[src/rtl/feature_deserializer.sv]
// feature_deserializer: collects FEATURES_DEPTH serial signed words into one
// parallel feature vector with valid/ready handshakes on both sides.
// Lane 0 of the vector holds the first word received.

// One assembly-buffer lane: a register that loads the incoming word when
// this lane is addressed.
module feature_lane #(
  parameter int unsigned W = 16
) (
  input  logic         clk,
  input  logic         rst_n,
  input  logic         we,
  input  logic [W-1:0] wdata,
  output logic [W-1:0] q
);
  logic [W-1:0] q_d, q_q;

  // next-state: load on write enable, otherwise hold
  always_comb begin
    q_d = q_q;
    if (we) q_d = wdata;
  end

  // lane register
  always_ff @(posedge clk or negedge rst_n) begin
    if (!rst_n) q_q <= '0;
    else        q_q <= q_d;
  end

  assign q = q_q;
endmodule

module feature_deserializer #(
  parameter int unsigned FEATURE_WIDTH  = 16,
  parameter int unsigned FEATURES_DEPTH = 6
) (
  input  logic                                                   clk,
  input  logic                                                   rst_n,
  input  logic                                                   in_valid,
  output logic                                                   in_ready,
  input  logic                                                   in_sof,
  input  logic signed [FEATURE_WIDTH-1:0]                        in_data,
  output logic                                                   out_valid,
  input  logic                                                   out_ready,
  output logic signed [FEATURES_DEPTH-1:0][FEATURE_WIDTH-1:0]    out_features,
  output logic                                                   sync_error
);
  localparam int unsigned CW = $clog2(FEATURES_DEPTH + 1);
  localparam logic [CW-1:0] LAST = CW'(FEATURES_DEPTH - 1);
  localparam logic [CW-1:0] FULL = CW'(FEATURES_DEPTH);

  logic [CW-1:0]                                  cnt_q, cnt_d;
  logic                                           out_valid_q, out_valid_d;
  logic                                           sync_error_q, sync_error_d;
  logic [FEATURES_DEPTH-1:0][FEATURE_WIDTH-1:0]   lane_q;
  logic [FEATURES_DEPTH-1:0][FEATURE_WIDTH-1:0]   out_q, out_d;
  logic [FEATURES_DEPTH-1:0]                      lane_we;
  logic                                           accept, out_free;
  logic                                           load_out, last_from_in;

  // in_ready is a pure decode of registered state so no combinational path
  // exists from out_ready or in_valid.
  assign in_ready = rst_n && (cnt_q < FULL);
  assign accept   = in_valid && in_ready;
  // The holding register can take a new vector if empty or draining now.
  assign out_free = !out_valid_q || out_ready;

  for (genvar g = 0; g < FEATURES_DEPTH; g++) begin : g_lane
    feature_lane #(.W(FEATURE_WIDTH)) u_lane (
      .clk   (clk),
      .rst_n (rst_n),
      .we    (lane_we[g]),
      .wdata (in_data),
      .q     (lane_q[g])
    );
  end

  // lane counter, lane write enables, output load and sync tracking
  always_comb begin
    cnt_d        = cnt_q;
    out_valid_d  = out_valid_q && !out_ready;
    sync_error_d = sync_error_q;
    lane_we      = '0;
    load_out     = 1'b0;
    last_from_in = 1'b0;
    if (cnt_q == FULL) begin
      // stalled full buffer waits for the holding register to free up
      if (out_free) begin
        load_out    = 1'b1;
        out_valid_d = 1'b1;
        cnt_d       = '0;
      end
    end else if (accept) begin
      if (in_sof && (cnt_q != '0)) begin
        // resync: drop the partial vector, this word becomes lane 0
        lane_we[0]   = 1'b1;
        cnt_d        = CW'(1);
        sync_error_d = 1'b1;
      end else if (cnt_q == LAST) begin
        if (out_free) begin
          // last word bypasses the buffer straight into the output
          load_out     = 1'b1;
          last_from_in = 1'b1;
          out_valid_d  = 1'b1;
          cnt_d        = '0;
        end else begin
          lane_we[FEATURES_DEPTH-1] = 1'b1;
          cnt_d                     = FULL;
        end
      end else begin
        for (int i = 0; i < FEATURES_DEPTH - 1; i++)
          if (cnt_q == CW'(i)) lane_we[i] = 1'b1;
        cnt_d = cnt_q + CW'(1);
      end
    end
  end

  // holding-register next value: buffer lanes, last lane optionally from input
  always_comb begin
    out_d = out_q;
    if (load_out) begin
      out_d = lane_q;
      if (last_from_in) out_d[FEATURES_DEPTH-1] = in_data;
    end
  end

  // control and output registers
  always_ff @(posedge clk or negedge rst_n) begin
    if (!rst_n) begin
      cnt_q        <= '0;
      out_valid_q  <= 1'b0;
      sync_error_q <= 1'b0;
      out_q        <= '0;
    end else begin
      cnt_q        <= cnt_d;
      out_valid_q  <= out_valid_d;
      sync_error_q <= sync_error_d;
      out_q        <= out_d;
    end
  end

  assign out_valid    = out_valid_q;
  assign out_features = out_q;
  assign sync_error   = sync_error_q;
endmodule

[config.mk]
export PLATFORM = ihp-sg13g2
export DESIGN_NAME = feature_deserializer
export DESIGN_NICKNAME = d
export VERILOG_FILES = /design/src/rtl/feature_deserializer.sv
export SDC_FILE = /design/constraint.sdc
export NUM_CORES = 1
export LEC_CHECK = 0
export BUFFER_PORTS_ARGS = -buffer_cell sg13g2_buf_1
export CORE_MARGIN = 20
export CORE_UTILIZATION = 56
export DETAILED_ROUTE_END_ITERATION = 16
export PLACE_DENSITY = 0.91
export SLEW_MARGIN = 15
export SYNTH_ARGS = -nofsm -noshare
export SYNTH_HDL_FRONTEND = slang
export SYNTH_HIERARCHICAL = 1
export SYNTH_SLANG_ARGS = --single-unit
[constraint.sdc]
create_clock -name clk -period 1.6 [get_ports clk]
set_clock_uncertainty 0.05 [all_clocks]
set_input_delay 0.16 -clock clk [delete_from_list [all_inputs] [get_ports clk]]
set_output_delay 0.16 -clock clk [all_outputs]
set_load 0.02 [all_outputs]
; ---- Word-level counts from Yosys, hierarchy flattened
; Cells that the tools add are included.
[totals]
regBits = 197
output_inout_bits = 99
[classes]
reduce_logical = 12
addsub = 1
bitwise = 1
muxes = 30
magnitude_cmp = 1
n_eq_ne = 7
[ops]
columns = operator, count
row1 = $mux W1, 19
row2 = $mux W3, 6
row3 = $mux W16, 1
row4 = $mux W6, 2
row5 = $mux W5, 2
row6 = $eq A3 B3 Y1 const B, 3
row7 = $eq A3 B2 Y1 const B, 2
row8 = $logic_and A1 B1 Y1, 4
row9 = $add A3 B1 Y3 const B, 1
row10 = $eq A3 B1 Y1 const B, 1
row11 = $logic_not A3 Y1, 1
row12 = $lt A3 B3 Y1 const B, 1
row13 = $reduce_and A3 Y1, 1
row14 = $reduce_bool A3 Y1, 1
row15 = $logic_not A1 Y1, 2
row16 = $ne A2 B2 Y1 const B, 1
row17 = $reduce_and A2 Y1, 1
row18 = $reduce_bool A2 Y1, 1
row19 = $logic_or A1 B1 Y1, 1
row20 = $not A1 Y1, 1

; ---- Logic depth before layout (Yosys ltp)
; Gate-level depths: netlist of run 1.
[logic_depth]
depth_word = 8
ltp_mapped = 7
mapped_depth_nobuf = 5

; ---- Cells and area by module
; The synthesis of run 1 kept the hierarchy.
[modules_own_cells]
columns = mod, instances, seq_area_each_um2, cells_per_inst, area_per_inst_um2
row1 = feature_deserializer, 1, 4947.9, 276, 7832.7
row2 = feature_lane, 6, 783.8, 34, 1175.7

; ---- Least setup slack after synthesis of run 1
; No wires, ideal clock.
[synth_timing]
path_kind = flip-flop to flip-flop
startpoint = register cnt_q[2]
endpoint = register g_lane[5].u_lane.q_q[10]
setup_time_ns = 0.122
period_less_slack_ns = 1.212
stages_incl_launch_ff = 7
t_arrival_ns = 1.040
slack_ns = 0.388
n_path_buf = 3
path_cell_list = dfrbpq_1 -> buf_1 -> nand2_1 -> nor3_1 -> buf_16 -> buf_16 -> mux2_1
[synth_via]
elab_chain_cells = 5
elab_cells_between_ends = 11
[synth_rtl]
columns = element, line_no
row1 = "start, declared", 52  ; logic [CW-1:0] cnt_q, cnt_d;
row2 = "start signal, assigned", 135  ; cnt_q <= cnt_d;
row3 = "$lt A3 B3 Y1, or another cell as far along", 63  ; assign in_ready = rst_n && (cnt_q < FULL);
row4 = "$logic_and A1 B1 Y1, or another cell as far along", 63
row5 = $logic_and A1 B1 Y1 or $mux W5 (tied branches), "64, 94"
row6 = $mux W6, 93  ; end else if (accept) begin
row7 = $mux W6 *, 86  ; if (cnt_q == FULL) begin
row8 = net lane_we[5], 57  ; logic [FEATURES_DEPTH-1:0] lane_we;
row9 = "end signal, assigned", 27  ; else q_q <= q_d;
row10 = "end, declared", 16  ; logic [W-1:0] q_d, q_q;
; The timed path passes the listed nets; every way through them passes the cells marked *.
; A chain may end at the register's enable or synchronous reset.

; ---- Final worst setup path of run 1
[layout_timing]
startpoint = register cnt_q[0]
endpoint = register out_q, in the netlist out_features[69]
[layout_via]
elab_chain_cells = 5
elab_cells_between_ends = 11
[layout_rtl]
columns = element, line_no
row1 = "$lt A3 B3 Y1, or another cell as far along", 63
row2 = "$logic_and A1 B1 Y1, or another cell as far along", 63
row3 = $logic_and A1 B1 Y1 or $mux W1 (tied branches), "64, 94"
row4 = $mux W1, 93
row5 = $mux W1 *, 86
row6 = "end signal, assigned", 138  ; out_q <= out_d;
row7 = "end, declared", 56  ; logic [FEATURES_DEPTH-1:0][FEATURE_WIDTH-1:0] out_q, out_d;
; Every way passes the cells marked *; elsewhere a longest branch is shown, timed or not.

==> impl_metrics.toml, run 1 <==
[run_status]
status = "finished with violations"
violations = "fanout limit"

[sta]
fin_tns_setup_ps = 0
hold_viol = 0
final.min_clock_period_ps = 1520
worst_pin_slew_ps = 293
finalWorstSetupSlack_ps = 81.3
setup_viol = 0
drv_fanout = 1
max_freq_mhz = 658
drv_slew = 0
fin_crit_sh_pct = 94.9
rsz0062_at_grt = "no"
slew_headroom_pct = 88.3
hold_slack_ps = 18.8

[synth]
netlist-cell-type-count = 24
syn-num-nets = 501
yosys-top-cells-area = "dfrbpq_1 65%, mux2_2 16%, mux2_1 11%"
muxShareOfSynthArea_pct = 26.8
synth-xor-area-share_pct = 0
synthSimpleGateAreaFrac_pct = 1.97
synth-compound-area-share_pct = 0.804
ys_ff_latch = 197
synth_comb_area_leader = "multiplexers"
yosysSeqAreaShare_pct = 64.8
avgSynthCellArea_sq_um = 31.0
netlist_area_sq_um = 14900
synthesis.instances = 480
synthDominantCellAreaShare_pct = 64.8
yosysWarnings = 9
yosysTopAreaCell = "dfrbpq_1"

[detailed_routing]
drc = 0
wl_per_cell_microns = 37.5
route.metal4.wl_microns = 643
drt-initial-drc-count = 194
wl_metal3_microns = 11200
routedLengthmetal2_microns = 14400
ant_nets = 0
viasPerCell = 6.71
vias = 4694
wirelength_microns = 26300
drt_pass1_iterations = 4
top_layer_used = "Metal4"

[power_and_ir_drop]
powerDensity_nw_per_um2 = 972
power_leakage_uw = 0.699
vdd_drop_max_mv = 6.65

[global_routing]
grt_pass1_vias = 5175
grt_max_degree = 17
antenna_found_initial = 0
grt_usage_pct = 8.54
grt_overflow = 0
grt_pass1_wl_microns = 40000

[worst_setup_path]
worst-endpoint-arrival_ps = 1720
crit_required_ps = 1800
end_kind = "register"
cp-start-kind = "register"
path_class = "reg2reg"
cp_max_fo = 8

[layout]
layout_common_cells = "197 x dfrbpq_1, 167 x buf_1, 116 x mux2_2, 92 x mux2_1, 39 x buf_8"
syn_to_final_growth_pct = 15.1
stdcell_area_sq_um = 17100
fin_nets = 718
drive_above_1_share_pct = 27.7
final_common_cell = "dfrbpq_1"
nFillCells = 1054
diodes = 0

[clocking]
htree_levels = 5
cts_root_buffer = "buf_8"
cts-resized-gates = 0
cts_tree = "done"
clk_path_buf_depth = 3
cts_hold_buf = 0
clk_pin_slew_ps = 30
post-cts-setup-buffers = 0
cts_sinks = 197
clk_latency_ps = 370
cts_buffers = 49

[run]
maxCapViolations = 0

[floorplanning]
die_y_microns = 203
rows = 42
die_area_sq_um = 41200
num_tap_cells = 0
pin_count = 120
start_util_pct = 57.6
chipWidth_microns = 203
core-area_sq_um = 25800

[placement]
io_buffers = 119
gp_routability_congestion = 0.506
pre_cts_ws_ps = 42.9
dp_hpwl_microns = 19300
placed_area_sq_um = 15600

[min_path]
min-delay-path-class = "in2async"
==> cell families after synthesis <==
family	after synthesis
AO/OA/AOI/OAI	13
multiplexers	208
buffers and inverters	29
flip-flops	197
AND/OR/NAND/NOR	33
==> flip-flops by register name, indices dropped and copies added (netlist names) <==
signal,count
g_lane.u_lane/q,96
out_features,96
cnt_q,3
out_valid,1
sync_error,1
==> report_power, final <==
group / internal [uW] / switching, uW
Combinational: 1410 / 1210
Clock: 2980 / 1470
Sequential: 8980 / 612
==> path summary, 6_finish.rpt <==
| kind | from | end | slack [ps] | cells past startpoint |
|---|---|---|---|---|
| min in group clk | out_ready | out_valid | 30 | 3 |
| hold / removal | rst_n | cnt_q[2] | 20 | 1 |
| setup / recovery | cnt_q[0] | out_features[69] | 80 | 7 |
| max in group asynchronous | rst_n | out_features[49] | 440 | 6 |
| hold reg to reg | sync_error | sync_error | 240 | 1 |
| setup reg to reg | cnt_q[0] | out_features[69] | 80 | 7 |
==> critical path: stages (launching register included) <==
cell      delay, ps
dfrbpq_1        230
nand2b_1        150
or2_2           180
o21ai_1         180
buf_8           150
buf_8            90
buf_2           150
mux2_2          210
==> metrics by stage <==
| stage | utilization, % | instances | total power (uW) |
|---|---|---|---|
| floorplan | - | 480 | 11300 |
| global placement | 60.4 | 646 | 12100 |
| detailed placement | 60.4 | 646 | 12300 |
| CTS | 66.4 | 700 | 16800 |
| global route | 66.4 | 700 | 17200 |
| finish | 66.4 | 700 | 16700 |
==> layer usage <==
metal   GRT usage, %  up-vias
Metal5             0        -
Metal4         0.170        0
Metal3          13.0      101
Metal2          22.1     2288
Metal1             -     2305
==> cells in the mapped netlist, drive strengths merged <==
cell type / number
or2: 2
inv: 2
nand3: 2
or3: 1
nor4: 1
o21ai: 5
a22oi: 1
buf: 27
nand3b: 1
mux2: 208
a21oi: 7
nor2: 6
nor3: 6
and2: 1
nand2b: 5
dfrbpq: 197
nor2b: 2
nand2: 6
==> final cells by class <==
type | instances | area, sq um | share of cell area, %
inverters | 2 | 10.9 | 0.0635
multi-input cells | 254 | 4400 | 25.7
clock inverters | 5 | 27.2 | 0.159
clock buffers | 49 | 1500 | 8.77
flip-flops and latches | 197 | 9650 | 56.3
repair buffers | 193 | 1550 | 9.05
Note: power is estimated with default switching activity, not from simulation.
==> run 2, diff against run 1 <==
--- a/config.mk
+++ b/config.mk
@@ -7,9 +7,9 @@
 export LEC_CHECK = 0
 export BUFFER_PORTS_ARGS = -buffer_cell sg13g2_buf_1
 export CORE_MARGIN = 20
-export CORE_UTILIZATION = 56
+export CORE_UTILIZATION = 45
 export DETAILED_ROUTE_END_ITERATION = 16
-export PLACE_DENSITY = 0.91
+export PLACE_DENSITY = 0.69
 export SLEW_MARGIN = 15
 export SYNTH_ARGS = -nofsm -noshare
 export SYNTH_HDL_FRONTEND = slang
==> impl_metrics.toml, run 2 (synthesis gave the netlist of run 1 again) <==
[layout]
final_common_cell = "dfrbpq_1"
layout_common_cells = "197 x dfrbpq_1, 171 x buf_1, 116 x mux2_2, 92 x mux2_1, 41 x buf_8"
nFillCells = 1609
fin_nets = 719
drive_above_1_share_pct = 27.4
syn_to_final_growth_pct = 15.4
diodes = 0

[power_and_ir_drop]
vdd_drop_max_mv = 9.48
p_int_uw = 13400
netSwitchingPower_uw = 3200
total_power_uw = 16600
powerDensity_nw_per_um2 = 965
clkPwrFrac_pct = 26.8
power_leakage_uw = 1.08
swShare_pct = 19.3
power.share.combinational_pct = 15.4
pwr-share-seq_pct = 57.8

[clocking]
clk_path_buf_depth = 3
cts_buffers = 49
cts_tree = "done"
htree_levels = 5
clk_pin_slew_ps = 30
cts_root_buffer = "buf_8"
clk_latency_ps = 370
cts_sinks = 197

[sta]
slew_headroom_pct = 88.9
drv_slew = 0
final.min_clock_period_ps = 1440
hold_viol = 0
max_freq_mhz = 696
finalWorstSetupSlack_ps = 162
worst_pin_slew_ps = 278
drv_fanout = 1
fin_tns_setup_ps = 0
setup_viol = 0
rsz0062_at_grt = "no"
fin_crit_sh_pct = 89.9

[detailed_routing]
drt-initial-drc-count = 145
wirelength_microns = 25100
routedLengthmetal2_microns = 13700
wl_metal3_microns = 11100
route.metal4.wl_microns = 262
vias = 4451
viasPerCell = 6.35
ant_nets = 0
drc = 0
wl_per_cell_microns = 35.9
drt_pass1_iterations = 4

[global_routing]
grt_max_degree = 17
grt_overflow = 0
grt_usage_pct = 6.90
grt_pass1_vias = 5087
antenna_found_initial = 0
grt_pass1_wl_microns = 37900

[worst_setup_path]
cp-start-kind = "register"
cp_max_fo = 8
path_class = "reg2reg"
crit_required_ps = 1800
end_kind = "register"
worst-endpoint-arrival_ps = 1640

[floorplanning]
pin_count = 120
num_tap_cells = 0
die_y_microns = 222
core-area_sq_um = 32200
die_area_sq_um = 49200
start_util_pct = 46.2
rows = 47
chipWidth_microns = 222

[placement]
dp_hpwl_microns = 19000
io_buffers = 119
gp_routability_congestion = 0.510
pre_cts_ws_ps = -5.66

[run]
maxCapViolations = 0

[run_status]
violations = "fanout limit"
status = "finished with violations"

[min_path]
min-delay-path-class = "in2reg"
## run 2: cell count changes in the layout (fill, tap and decap cells not counted)
cell,delta
nor4_2,+1
buf_2,-5
buf_1,+4
nor4_1,-1
buf_8,+2
## run 2: repair_timing
item,in CTS,in global routing
resized for setup,0,1
endpoints found under the hold margin,0,0
setup buffers,0,0
hold buffers,0,0
setup endpoints to repair,0,2
## run 2: path summary, 6_finish.rpt
path | cells after the start | startpoint | to | slack [ps]
setup / recovery | 7 | cnt_q[0] | out_features[55] | 160
hold / removal | 2 | in_data[15] | out_features[95] | 30
setup reg to reg | 7 | cnt_q[0] | out_features[55] | 160
hold reg to reg | 1 | sync_error | sync_error | 230
max in group asynchronous | 5 | rst_n | out_features[32] | 430
min in group asynchronous | 2 | rst_n | g_lane[5].u_lane/q[13] | 210
## run 2: metrics by stage
step	cells	hold slack (ps)	utilization [%]	area [sq um]
global placement	647	225	48.5	15600
CTS	701	4.32	53.3	17200
floorplan	480	207	-	14900
detailed placement	647	224	48.5	15600
global route	701	8.96	53.3	17200
finish	701	27.5	53.3	17200
## run 2: area by class of cell
type | instances | area [sq um] | area share, %
clock buffer | 49 | 1500 | 8.75
clock inverter | 5 | 27.2 | 0.158
inverter | 2 | 10.9 | 0.0634
multi-input combinational | 254 | 4410 | 25.7
sequential | 197 | 9650 | 56.2
timing repair buffer | 194 | 1580 | 9.21
## run 2: worst max-delay path, stage by stage (launching register included)
cell      delay, ps
dfrbpq_1        240
nand2b_1        150
or2_2           170
o21ai_1         130
buf_8           130
buf_2           150
buf_8           120
mux2_2          180
## run 2: power by group through the flow
stage / sequential [uW] / clock [uW] / combinational [uW]
6_report: 9580 / 4440 / 2560
5_1_grt: 9730 / 4690 / 2770
4_1_cts: 9600 / 4480 / 2610
2_1_floorplan: 9870 / 0 / 1450
3_5_place_dp: 9640 / 0 / 2610
3_3_place_gp: 9610 / 0 / 2550
## run 2: routing by layer
| layer | vias to the layer above | GRT usage (%) | part of all wire, % |
|---|---|---|---|
| Metal4 | 0 | 0 | 1.0 |
| Metal2 | 2098 | 17.2 | 55 |
| Metal5 | - | 0 | 0 |
| Metal3 | 45 | 11.0 | 44 |
| Metal1 | 2308 | - | - |
==> run 3, diff against run 2 <==
--- a/config.mk
+++ b/config.mk
@@ -9,6 +9,7 @@
 export CORE_MARGIN = 20
 export CORE_UTILIZATION = 45
 export DETAILED_ROUTE_END_ITERATION = 16
+export GPL_TIMING_DRIVEN = 0
 export PLACE_DENSITY = 0.69
 export SLEW_MARGIN = 15
 export SYNTH_ARGS = -nofsm -noshare
==> impl_metrics.toml, run 3 (synthesis gave the netlist of run 1 again) <==
[placement]
dp_cells = 652
pre_cts_ws_ps = -955
dp_hpwl_microns = 20600
gp_routability_congestion = 0.512
io_buffers = 119
placed_area_sq_um = 16100

[detailed_routing]
ant_nets = 0
drt-initial-drc-count = 207
drt_pass1_iterations = 4
wirelength_microns = 27600
wl_per_cell_microns = 38.4
vias = 4609
drc = 0
viasPerCell = 6.40

[floorplanning]
rows = 47
die_area_sq_um = 49200
core-area_sq_um = 32200
chipWidth_microns = 222
pin_count = 120
start_util_pct = 46.2
die_y_microns = 222
num_tap_cells = 0

[sta]
worst_pin_slew_ps = 242
slew_headroom_pct = 90.4
drv_fanout = 1
max_freq_mhz = 633
fin_crit_sh_pct = 98.8
drv_slew = 0
finalWorstSetupSlack_ps = 19.7
fin_tns_setup_ps = 0
rsz0062_at_grt = "no"
hold_viol = 0
final.min_clock_period_ps = 1580
setup_viol = 0

[clocking]
clk_pin_slew_ps = 30
htree_levels = 5
cts_root_buffer = "buf_8"
cts_tree = "done"
cts_buffers = 49
cts_sinks = 197
clk_latency_ps = 380
clk_path_buf_depth = 3

[worst_setup_path]
path_depth = 10
cp_max_fo = 8
crit_required_ps = 1810
path_class = "reg2reg"
cpMostUsedCell = "buf_8"
cp_cell_sequence = "buf_4 > buf_2 > nand2b_1 > or2_2 > o21ai_1 > buf_8 > buf_2 > buf_8 > buf_8 > mux2_2"
worst-endpoint-arrival_ps = 1790
cp-start-kind = "register"
end_kind = "register"
crit_slowest_cell = "dfrbpq_1"
r2r_cells = 10
critPathTopFamily = "buffers and inverters"
slowest_delay_ps = 180
critPathBufInv = 6

[run]
maxCapViolations = 0

[layout]
seq_area_sq_um = 9650
final_common_cell = "dfrbpq_1"
utilization_pct = 55.8
layout_common_cells = "197 x dfrbpq_1, 163 x buf_1, 116 x mux2_2, 92 x mux2_1, 50 x buf_8"
stdcell_count = 720
fin_nets = 738
diodes = 0
syn_to_final_growth_pct = 20.9
multiInputGateArea_sq_um = 4440
stdcell_area_sq_um = 18000
nFillCells = 1568
drive_above_1_share_pct = 31.0

[power_and_ir_drop]
vdd_drop_max_mv = 7.57
powerDensity_nw_per_um2 = 931
power_leakage_uw = 1.06

[global_routing]
antenna_found_initial = 0
grt_pass1_wl_microns = 41100
grt_pass1_vias = 5153
grt_max_degree = 17
grt_overflow = 0
grt_usage_pct = 7.61

[run_status]
status = "finished with violations"
violations = "fanout limit"

[min_path]
min-delay-path-class = "in2async"
[run 3: changes by cell type in the layout (fill, tap and decap cells not counted), sizes merged]
cell / previous run / this run
buf: 243 / 261
dlygate4sd3: 0 / 1
[run 3: final timing paths]
| path | startpoint | end | slack [ps] |
|---|---|---|---|
| setup / recovery | cnt_q[1] | out_features[6] | 20 |
| hold / removal | rst_n | out_features[51] | 10 |
| setup reg to reg | cnt_q[1] | out_features[6] | 20 |
| hold reg to reg | sync_error | sync_error | 250 |
| max in group asynchronous | rst_n | out_features[58] | 590 |
| min in group clk | in_data[15] | out_features[95] | 30 |
[run 3: timing repair]
item	4_1_cts	5_1_grt
pin swaps	2	4
endpoints found under the setup margin	180	48
setup buffers	4	10
gates resized for setup	33	12
endpoints found under the hold margin	0	2
hold buffers	0	1
[run 3: routing by layer]
layer / GRT usage (%) / share of wire (%) / vias to the layer above / wire, microns
Metal1: - / - / 2353 / -
Metal2: 18.4 / 53 / 2201 / 14600
Metal3: 12.5 / 46 / 55 / 12700
Metal4: 0.198 / 1.4 / 0 / 388
Metal5: 0 / 0 / - / 0
[run 3: through the flow]
step	power, uW	hold WS [ps]
after floorplan	11300	207
after global routing	17400	7.03
final	16700	10.3
after detailed placement	12300	239
after global placement	12300	225
after CTS	16800	9.89
[run 3: cell type report]
class	instances	share of cell area, %
buffer	27	4.60
sequential	197	53.6
clock inverter	5	0.151
multi-input combinational	254	24.7
inverter	2	0.0605
timing repair buffer	186	8.54
clock buffer	49	8.36
[run 3: where the power goes]
| part | total (uW) | switching, uW | internal (uW) |
|---|---|---|---|
| sequential | 9550 | 567 | 8980 |
| clock | 4450 | 1470 | 2980 |
| combinational | 2750 | 1220 | 1530 |
| total | 16700 | 3260 | 13500 |
